<file path="config.mk">
export PLATFORM = ihp-sg13g2
export DESIGN_NAME = hazard_scoreboard
export DESIGN_NICKNAME = d
export VERILOG_FILES = /design/src/rtl/hazard_scoreboard.sv
export SDC_FILE = /design/constraint.sdc
export NUM_CORES = 1
export LEC_CHECK = 0
export BUFFER_PORTS_ARGS = -buffer_cell sg13g2_buf_2
export CAP_MARGIN = 5
export CORE_UTILIZATION = 31
export DETAILED_ROUTE_END_ITERATION = 8
export HOLD_SLACK_MARGIN = 0.06
export PLACE_DENSITY_LB_ADDON = 0.1
export SLEW_MARGIN = 20
export SYNTH_ARGS = -nofsm -noshare
export SYNTH_HDL_FRONTEND = slang
export SYNTH_SLANG_ARGS = --single-unit
</file>
<file path="constraint.sdc">
create_clock -name clk -period 4.3 [get_ports clk]
set_input_delay 0.215 -clock clk [delete_from_list [all_inputs] [get_ports clk]]
set_output_delay 0.215 -clock clk [all_outputs]
set_load 0.05 [all_outputs]
</file>
<file path="src/rtl/hazard_scoreboard.sv">
// In-order pipeline hazard scoreboard: tracks pending register writers in the
// downstream stages and raises stall for data hazards and post-branch bubbles.
module hazard_scoreboard #(
  parameter int REG_W      = 3,
  parameter int DEPTH      = 3,
  parameter int FWD_EN     = 0,
  parameter int BR_BUBBLES = 2
) (
  input  logic             clk,
  input  logic             rst,
  input  logic             id_valid,
  input  logic [REG_W-1:0] id_rs,
  input  logic [REG_W-1:0] id_rt,
  input  logic             id_use_rs,
  input  logic             id_use_rt,
  input  logic             id_wr,
  input  logic [REG_W-1:0] id_dest,
  input  logic             id_load,
  input  logic             id_branch,
  output logic             stall,
  output logic [15:0]      stall_cnt
);

  localparam logic [3:0]  BR_LOAD = 4'(BR_BUBBLES);
  localparam logic [15:0] CNT_MAX = 16'hFFFF;

  logic [DEPTH-1:0] ent_valid;
  logic [DEPTH-1:0] ent_load;
  logic [REG_W-1:0] ent_dest [DEPTH];

  logic [DEPTH-1:0] rs_match;
  logic [DEPTH-1:0] rt_match;
  logic             data_hazard;
  logic [3:0]       br_cnt;
  logic             br_accept;

  // Entry 0 mirrors the instruction leaving decode; a stall injects a bubble.
  always_ff @(posedge clk or posedge rst) begin
    if (rst) begin
      ent_valid <= '0;
      ent_load  <= '0;
      for (int k = 0; k < DEPTH; k++) begin
        ent_dest[k] <= '0;
      end
    end else begin
      if (stall) begin
        ent_valid[0] <= 1'b0;
        ent_load[0]  <= 1'b0;
        ent_dest[0]  <= '0;
      end else begin
        ent_valid[0] <= id_valid & id_wr;
        ent_load[0]  <= id_load;
        ent_dest[0]  <= id_dest;
      end
      for (int k = 1; k < DEPTH; k++) begin
        ent_valid[k] <= ent_valid[k-1];
        ent_load[k]  <= ent_load[k-1];
        ent_dest[k]  <= ent_dest[k-1];
      end
    end
  end

  always_comb begin
    rs_match = '0;
    rt_match = '0;
    for (int k = 0; k < DEPTH; k++) begin
      rs_match[k] = ent_valid[k] & id_use_rs & (id_rs == ent_dest[k]);
      rt_match[k] = ent_valid[k] & id_use_rt & (id_rt == ent_dest[k]);
    end
  end

  // With forwarding only a load still in EX cannot supply its result in time.
  always_comb begin
    data_hazard = 1'b0;
    if (FWD_EN == 0) begin
      data_hazard = |(rs_match | rt_match);
    end else begin
      data_hazard = (rs_match[0] | rt_match[0]) & ent_load[0];
    end
  end

  assign stall     = ~rst & ((id_valid & data_hazard) | (br_cnt != 4'd0));
  assign br_accept = id_valid & id_branch & ~stall;

  // A branch held by a data stall only arms the bubble counter once accepted.
  always_ff @(posedge clk or posedge rst) begin
    if (rst) begin
      br_cnt <= 4'd0;
    end else if (br_accept) begin
      br_cnt <= BR_LOAD;
    end else if (br_cnt != 4'd0) begin
      br_cnt <= br_cnt - 4'd1;
    end
  end

  always_ff @(posedge clk or posedge rst) begin
    if (rst) begin
      stall_cnt <= 16'd0;
    end else if (stall && (stall_cnt != CNT_MAX)) begin
      stall_cnt <= stall_cnt + 16'd1;
    end
  end

endmodule

</file>
# Yosys cells after proc, flatten, opt, wreduce, memory -nomap -nowiden
# Cells that the tools add are included.
dict set report totals {
  word_cells 44
  out_inout_bits 17
  rom_bits 0
  latchBits 0
  ramBits 0
  n_memories 0
  ff_bits 32
}
dict set report op_classes {
  n_addsub 2
  n_mux 4
  n_eq_ne 7
  multipliers 0
  div 0
  bitwise 21
  reduce_logical 4
  shift 0
  magnitude_cmp 0
}
# op n
set ops {}
lappend ops {{$eq 3x3->1} 6}
lappend ops {{$and 1x1->1} 17}
lappend ops {{$add 16x1->16 const B} 1}
lappend ops {{$ne 16x16->1 const B} 1}
lappend ops {{$mux 4} 2}
lappend ops {{$reduce_bool 4->1} 1}
lappend ops {{$sub 4x1->4 const B} 1}
lappend ops {{$mux 3} 1}
lappend ops {{$or 3x3->3} 1}
lappend ops {{$reduce_or 3->1} 1}
lappend ops {{$not 1->1} 2}
lappend ops {{$reduce_bool 2->1} 1}
lappend ops {{$logic_and 1x1->1} 1}
lappend ops {{$mux 1} 1}
lappend ops {{$or 1x1->1} 1}

# Logic depth before layout (Yosys ltp)
# Gate-level depths: netlist (run 1).
dict set report depth {
  depth_word 10
  depth_mapped 7
  mapped_depth_nobuf 6
}

# Worst setup path before layout (run 1)
# OpenSTA, ideal clock, no wires.
dict set report synth_timing {
  path_type {in2reg}
  from {in rst}
  to {reg stall_cnt[4]}
  setup_slack_ns 2.755
  t_arrival_ns 1.414
  stages 7
  setup_time_ns 0.130
  t_required_ns 4.170
  path_buffers 1
  path_cell_list {inv_1 -> nand2_1 -> a21oi_2 -> a22oi_1 -> buf_8 -> a21oi_1 -> xor2_1}
}
dict set report synth_between {
  elab_chain_cells 3
}
# item line_no
set synth_rtl {}
lappend synth_rtl {{from (decl)} 10} ;# input logic rst,
lappend synth_rtl {{$not 1->1} 82} ;# assign stall = ~rst & ((id_valid & data_hazard) | (br_cnt != 4'd0));
lappend synth_rtl {{$and 1x1->1} 82}
lappend synth_rtl {{$logic_and 1x1->1} 99} ;# end else if (stall && (stall_cnt != CNT_MAX)) begin
lappend synth_rtl {{to (signal assigned)} 100} ;# stall_cnt <= stall_cnt + 16'd1;
lappend synth_rtl {{to (decl)} 21} ;# output logic [15:0] stall_cnt
# No other way between the ends.
# A chain may end at the register's enable or synchronous reset.

# Worst setup path after layout (run 1)
dict set report layout_timing {
  from {reg stall_cnt[1]}
  to {reg stall_cnt[4]}
}
dict set report layout_between {
  elab_chain_cells 2
}
# item
set layout_rtl {}
lappend layout_rtl {{parallel branches: the longest is 2 deep, another holds $add 16x1->16}}
# Several ways; the timed one is not identified.

==> results of run 1 <==
[per-stage QoR]
| stage | instance area [µm²] | power, mW | setup WS (ns) | util | instances |
|---|---|---|---|---|---|
| 2_1_floorplan | 2920 | 0.700 | 2.76 | - | 152 |
| 3_3_place_gp | 3210 | 0.758 | 2.51 | 0.352 | 188 |
| 3_5_place_dp | 3210 | 0.762 | 2.50 | 0.352 | 188 |
| 4_1_cts | 3340 | 0.909 | 2.50 | 0.366 | 197 |
| 5_1_grt | 3340 | 0.950 | 2.31 | 0.366 | 197 |
| 6_report | 3340 | 0.900 | 2.50 | 0.366 | 197 |
[kinds of logic after synthesis]
group,after synthesis,share of synthesized area
AND/OR/NAND/NOR,50,0.164
flip-flops,32,0.536
AO/OA/AOI/OAI,24,0.0956
buffers and inverters,13,0.0379
XOR/XNOR,31,0.154
multiplexers,2,0.0124
[registers in the layout, summed over array words and instances, names as in the netlist]
name,cells
stall_cnt,16
ent_valid,3
br_cnt,4
ent_dest,9
[worst paths after layout]
check	from	to	depth (start not counted)
max in group asynchronous	rst	stall_cnt[6]	5
max	stall_cnt[1]	stall_cnt[4]	7
min reg2reg	ent_valid[0]	ent_valid[1]	0
max reg2reg	stall_cnt[1]	stall_cnt[4]	7
min	id_dest[0]	ent_dest[6]	2
min in group asynchronous	rst	ent_dest[3]	3
[power breakdown]
| part | switching (mW) | internal, mW |
|---|---|---|
| Clock | 0.0689 | 0.0762 |
| Sequential | 0.0412 | 0.493 |
| Combinational | 0.142 | 0.0782 |
[area by class of cell]
type,count,area share
flip-flops and latches,32,0.470
clock buffers,9,0.0391
multi-input cells,107,0.373
inverters,10,0.0163
repair buffers,39,0.102
[layout by cell type (no fill, tap or decap)]
master / netlist / final
a221oi_1: 1 / 1
inv_1: 10 / 10
nor4_1: 4 / 4
nand2_1: 8 / 8
nor4_2: 1 / 1
nand2_2: 1 / 1
and4_1: 1 / 1
and2_1: 6 / 6
or2_1: 2 / 2
nor2_1: 5 / 5
xor2_1: 10 / 10
nand3_1: 9 / 9
buf_2: 1 / 32
dfrbpq_1: 32 / 32
nand4_1: 9 / 9
xnor2_1: 21 / 21
a22oi_1: 2 / 2
a21oi_1: 7 / 7
a21oi_2: 9 / 9
buf_1: 0 / 7
o21ai_1: 4 / 4
or2_2: 1 / 1
a21o_1: 1 / 1
buf_4: 0 / 9
mux2_1: 2 / 2
and3_1: 1 / 1
nand2b_1: 2 / 2
[routing by layer]
metal,track usage,share of wire,vias to the layer above
Metal5,0,0,-
Metal4,0,0.012,0
Metal3,0.0723,0.44,14
Metal2,0.116,0.55,541
Metal1,-,-,638
==> results.cfg, run 1 <==
[run_status]
run_status = completed

[sta]
rsz0062_at_grt = no
finalSetupTns_ns = 0
setup_viol = 0
clock-skew-final_ns = 0.00596
whs_ns = 0.132
slew_viol_final = 0
max_freq_mhz = 556
post-route-period-util = 0.418
tightest_slew_ns = 0.371
hold_viol = 0
slew_headroom = 0.852
drv_fanout = 0
period_minus_slack_ns = 1.80

[critical_path]
worst-r2r-setup-slack_ns = 2.50
crit_slowest_cell = buf_1
critPathRequiredTime_ns = 4.41
path_cells = nand4_1, nor4_2, a21oi_2, a22oi_1, buf_1, a21oi_1, xor2_1
worst-path-buf-inv = 1
setup.worst_path.class = flip-flop to flip-flop
slowest_delay_ns = 0.31
critPathMaxFanout = 8
critPathTopFamily = compound AO/OA/AOI/OAI gates
start_kind = flip-flop
endpoint_kind = flip-flop
worstPathArrival_ns = 1.91

[routing]
dr.pass1.iters = 4
vias = 1193
dr_wl_metal4_um = 63
wire_per_inst_um = 26.2
antenna_left = 0
drt_iter0_drc = 69
via_per_inst = 6.06
wirelength_um = 5160
metal2_length_um = 2820
wl_metal3_um = 2280
drc_errors = 0

[global_route]
antenna_found_initial = 0
grtUsageTotal = 0.0457
grt_pass1_vias = 1293
grt_max_degree = 9
grt_pass1_wl_um = 8250
gr-total-overflow = 0

[floorplanning]
core-area_um2 = 9120
die_area_um2 = 17500
initial_utilization = 0.321
taps = 0
rows = 25
die_y_um = 132
die_w_um = 132
ios = 34

[yosys]
synth_flop_cell = dfrbpq_1
synthTopCellsByArea = dfrbpq_1 (54%), xnor2_1 (10%), xor2_1 (5.0%)
synth_seq_area_share = 0.536
netlist_area_um2 = 2920
syn-num-nets = 169
ys_types = 26
ys_ff_latch = 32
synth_largest_area_cell = dfrbpq_1
yosys_warnings = 1
synth.most_common_cell = dfrbpq_1
avgSynthCellArea_um2 = 19.2
synthTopCellsByCount = dfrbpq_1 (32), xnor2_1 (21), inv_1 (10), xor2_1 (10)
synthCells = 152
synth_top_area_frac = 0.536

[clock_tree]
clockBufferDepth = 2
cts_sinks = 32
cts-htree-levels = 3
cts-root-buf = buf_4
cts_tree = built
clk_latency_ns = 0.23
cts_resized = 0
cts_hold_buf = 0
numCtsBuffers = 9
cts_setup_buffers = 0
clk_pin_slew_ns = 0.04

[placed_design]
place_congestion = 0.483
dp_hpwl_um = 4030
port_buffers = 32

[min_path]
min_path_type = primary input to flip-flop

[power_and_ir_drop]
p_leak_nw = 375
irDropWorstVdd_uv = 2530
power-per-cell-area_nw_per_um2 = 270

[finish]
multi_input_area_um2 = 1240
drive_gt1_frac = 0.269
syn2layout_area_growth_pct = 14.2
fin_nets = 216
diodes = 0
fill_cells = 597
regArea_um2 = 1570

[run]
max-cap-violations = 0
No activity file was read; power rests on OpenSTA's default activity.
==> inputs of run 2 (changes only) <==
==> constraint.sdc (replaced) <==
create_clock -name clk -period 1.7 [get_ports clk]
set_input_delay 0.085 -clock clk [delete_from_list [all_inputs] [get_ports clk]]
set_output_delay 0.085 -clock clk [all_outputs]
set_load 0.05 [all_outputs]
==> results.cfg, run 2 (synthesis results as in run 1) <==
[clock_tree]
cts_tree = built
cts-root-buf = buf_4
cts_setup_buffers = 0
clk_pin_slew_ns = 0.04
clockBufferDepth = 2
numCtsBuffers = 9
cts_sinks = 32
cts-htree-levels = 3
clk_latency_ns = 0.22

[finish]
largest_register_ffs = 16
fin_nets = 223
reg_top3 = stall_cnt x16, ent_dest x9, br_cnt x4
regMostFlops = stall_cnt
final_cell_mix = buf_2 (33), dfrbpq_1 (32), xnor2_1 (21)
drive_gt1_frac = 0.284
diodes = 0
syn2layout_area_growth_pct = 19.1
instances_no_fill = 204
layout_commonest_cell = buf_2

[global_route]
grtUsageTotal = 0.0455
grt_util_metal2 = 0.120
antenna_found_initial = 0
metal4_usage = 0
use_metal3 = 0.0687
grt-busiest-layer = Metal2
grt_pass1_wl_um = 8420
gr-total-overflow = 0
grt_pass1_vias = 1332
grt_max_degree = 9

[sta]
hold_viol = 0
max_freq_mhz = 668
slew_viol_final = 0
drv_fanout = 0
finalSetupTns_ns = 0
rsz0062_at_grt = no
slew_headroom = 0.773
post-route-period-util = 0.881
clock-skew-final_ns = 0.00524
setup_viol = 0
whs_ns = 0.132
tightest_slew_ns = 0.570
period_minus_slack_ns = 1.50

[floorplanning]
initial_utilization = 0.321
die_w_um = 132
ios = 34
die_y_um = 132
core-area_um2 = 9120
taps = 0
rows = 25
die_area_um2 = 17500

[min_path]
holdPathStages = 3
min_path_type = primary input to flip-flop

[power_and_ir_drop]
clkPwrFrac = 0.158
comb_power_share = 0.256
net-switching-power_mw = 0.641
irDropWorstVdd_uv = 2620
netSwitchingFraction = 0.278
p_int_mw = 1.67
p_leak_nw = 366
pwr-share-seq = 0.586
power-per-cell-area_nw_per_um2 = 664

[critical_path]
reg2reg_depth = 7
critPathMaxFanout = 7
worstPathArrival_ns = 1.41
critPathRequiredTime_ns = 1.62
worst-r2r-setup-slack_ns = 0.21
endpoint_kind = output pin
start_kind = flip-flop
setup.worst_path.class = flip-flop to output pin

[routing]
dr.pass1.iters = 4
vias = 1220
wirelength_um = 5220
via_per_inst = 5.98
drt_iter0_drc = 55
drc_errors = 0
wire_per_inst_um = 25.6
antenna_left = 0

[run_status]
run_status = completed

[run]
max-cap-violations = 0

[placed_design]
dp_cells = 190
port_buffers = 32
place_congestion = 0.483
dp_hpwl_um = 4120
[run 2: cell count changes in the layout (fill, tap and decap cells not counted)]
| cell | delta |
|---|---|
| buf_8 | +2 |
| nor4_1 | -1 |
| or2_2 | +1 |
| buf_1 | -1 |
| or2_1 | -1 |
| nor4_2 | +1 |
| buf_2 | +1 |
| dlygate4sd3_1 | +5 |
[run 2: metrics by stage]
step                      utilization  setup WS (ns)  area, µm²  power (mW)
after detailed placement        0.357          0.223       3260        1.95
after floorplan                     -          0.194       2920        1.77
after global routing            0.382         0.0422       3480        2.44
after global placement          0.357          0.233       3260        1.94
final                           0.382          0.203       3480        2.31
after CTS                       0.380        0.00990       3470        2.33
[run 2: worst paths after layout]
path / startpoint / end
setup / recovery: br_cnt[0] / stall
hold / removal: id_branch / br_cnt[3]
min in group asynchronous: rst / ent_dest[4]
hold reg to reg: ent_valid[1] / ent_valid[2]
setup reg to reg: stall_cnt[7] / stall_cnt[1]
max in group asynchronous: rst / stall_cnt[1]
[run 2: power by group through the flow]
stage                     Clock, mW  Combinational [mW]  Sequential, mW
after detailed placement          0               0.582            1.37
after global routing          0.418               0.643            1.38
final                         0.364               0.592            1.35
after floorplan                   0               0.289            1.48
after CTS                     0.383               0.593            1.36
after global placement            0               0.579            1.36
[run 2: cell type report]
type / instances / area (µm²)
inverter: 10 / 54.4
clock buffer: 9 / 131
fill: 588 / 5640
multi-input combinational: 107 / 1260
timing repair buffer: 46 / 472
sequential: 32 / 1570
[run 2: timing repair]
item / CTS / global route
setup endpoints to repair: 0 / 1
hold buffers: 5 / 0
endpoints found under the hold margin: 4 / 0
gates resized for setup: 0 / 2
[run 2: worst max-delay path: stages, from the launching register on]
cell and delay [ns]:
dfrbpq_1 0.21, nor2_1 0.14, nand3_1 0.19, nor4_2 0.26
or2_2 0.21, inv_1 0.05, buf_2 0.13
[run 2: metal layers]
| layer | vias up | share of wire | wire length (µm) |
|---|---|---|---|
| Metal5 | - | 0 | 0 |
| Metal3 | 10 | 0.44 | 2270 |
| Metal2 | 552 | 0.55 | 2860 |
| Metal1 | 658 | - | - |
| Metal4 | 0 | 0.016 | 85 |
==> inputs of run 3 (changes only) <==
==> constraint.sdc (replaced) <==
create_clock -name clk -period 1.5 [get_ports clk]
set_input_delay 0.075 -clock clk [delete_from_list [all_inputs] [get_ports clk]]
set_output_delay 0.075 -clock clk [all_outputs]
set_load 0.05 [all_outputs]
==> results.cfg, run 3 (synthesis results as in run 1) <==
[routing]
wl_metal3_um = 2390
metal2_length_um = 2990
via_per_inst = 5.80
antenna_left = 0
vias = 1287
wire_per_inst_um = 24.6
drc_errors = 0
drt_iter0_drc = 71
dr.pass1.iters = 4
dr_wl_metal4_um = 73
wirelength_um = 5460

[placed_design]
place_ws_ns = 0.0470
place_congestion = 0.483
dp_hpwl_um = 4220
port_buffers = 32

[finish]
fin_nets = 241
reg_top3 = stall_cnt x16, ent_dest x9, br_cnt x4
drive_gt1_frac = 0.279
final_cell_mix = dfrbpq_1 (32), buf_2 (32), buf_1 (23)
syn2layout_area_growth_pct = 24.6
diodes = 0
utilization = 0.399
largest_register_ffs = 16
regMostFlops = stall_cnt

[global_route]
grtUsageTotal = 0.0462
grt_pass1_wl_um = 8500
gr-total-overflow = 0
grt_pass1_vias = 1375
grt_max_degree = 9
antenna_found_initial = 0

[sta]
slew_headroom = 0.904
max_freq_mhz = 719
hold_viol = 0
fin_ws_ns = 0.109
tightest_slew_ns = 0.240
period_minus_slack_ns = 1.39
setup_viol = 0
post-route-period-util = 0.927
clock-skew-final_ns = 0.00500
slew_viol_final = 0
drv_fanout = 0

[clock_tree]
cts-root-buf = buf_4
cts-htree-levels = 3
clk_latency_ns = 0.23
cts_tree = built
numCtsBuffers = 9
cts_sinks = 32
clockBufferDepth = 2
clk_pin_slew_ns = 0.04

[critical_path]
critPathRequiredTime_ns = 1.60
slowest_delay_ns = 0.22
setup.worst_path.class = flip-flop to flip-flop
critPathMaxFanout = 8
cp_common_cell = a21oi_2
start_kind = flip-flop
path_cells = nand4_1, nor4_2, a21oi_2, a22oi_1, buf_8, buf_4, a21oi_2, xor2_1
endpoint_kind = flip-flop
worstPathArrival_ns = 1.49
crit_slowest_cell = nor4_2

[power_and_ir_drop]
irDropWorstVdd_uv = 5460
p_leak_nw = 360
power-per-cell-area_nw_per_um2 = 738
finalPower_mw = 2.69

[floorplanning]
ios = 34
die_y_um = 132
initial_utilization = 0.321
die_w_um = 132
taps = 0
core-area_um2 = 9120
rows = 25
die_area_um2 = 17500

[min_path]
min_path_type = primary input to flip-flop

[run_status]
run_status = completed

[run]
max-cap-violations = 0
[run 3: cell types whose count changed in the layout (fill, tap and decap cells not counted), sizes merged]
cell / change
buf: +18
[run 3: final cells by class]
cell class,instances,area [µm²]
sequential,32,1570
clock buffer,9,131
multi-input combinational,107,1270
fill,580,5480
timing repair buffer,64,615
inverter,10,54.4
[run 3: worst max-delay path: cells and delay by family (launching register included)]
family          cells  cell delay, ns
simple gates        2            0.42
xor+xnor            1            0.10
buf+inv             2            0.24
compound gates      3            0.31
flops               1            0.19
[run 3: path summary, 6_finish.rpt]
| check | startpoint | to | slack, ns | cells past startpoint |
|---|---|---|---|---|
| worst max-delay path | stall_cnt[3] | stall_cnt[1] | 0.11 | 8 |
| worst min-delay path | id_branch | br_cnt[2] | 0.12 | 3 |
| worst max register to register | stall_cnt[3] | stall_cnt[1] | 0.11 | 8 |
| worst min register to register | ent_valid[1] | ent_valid[2] | 0.21 | 0 |
| max in group asynchronous | rst | stall_cnt[2] | 0.74 | 5 |
| min in group asynchronous | rst | stall_cnt[13] | 0.13 | 2 |
[run 3: per-layer routing]
layer   GRT usage  vias up  part of all wire
Metal1          -      691                 -
Metal3     0.0753       16              0.44
Metal5          0        -            0.0020
Metal4          0        2             0.013
Metal2      0.114      578              0.55
[run 3: where the power goes]
part | internal, mW | total (mW) | switching, mW
Sequential | 1.41 | 1.50 | 0.0892
Combinational | 0.300 | 0.762 | 0.462
Clock | 0.219 | 0.424 | 0.205
Total | 1.93 | 2.69 | 0.756
[run 3: through the flow]
stage          hold WS (ns)  cell area, µm²  TNS [ns]  cells
6_report              0.116            3640         0    222
5_1_grt               0.119            3640  -0.00241    222
4_1_cts               0.101            3580         0    217
3_5_place_dp          0.197            3360         0    203
3_3_place_gp          0.203            3360         0    203
2_1_floorplan         0.162            2920         0    152
[run 3: repair_timing]
item / 4_1_cts / 5_1_grt
pin swaps: 0 / 2
endpoints found under the setup margin: 1 / 10
hold buffers: 5 / 0
resized for setup: 1 / 4
setup buffers: 0 / 5
hold endpoints to repair: 4 / 0
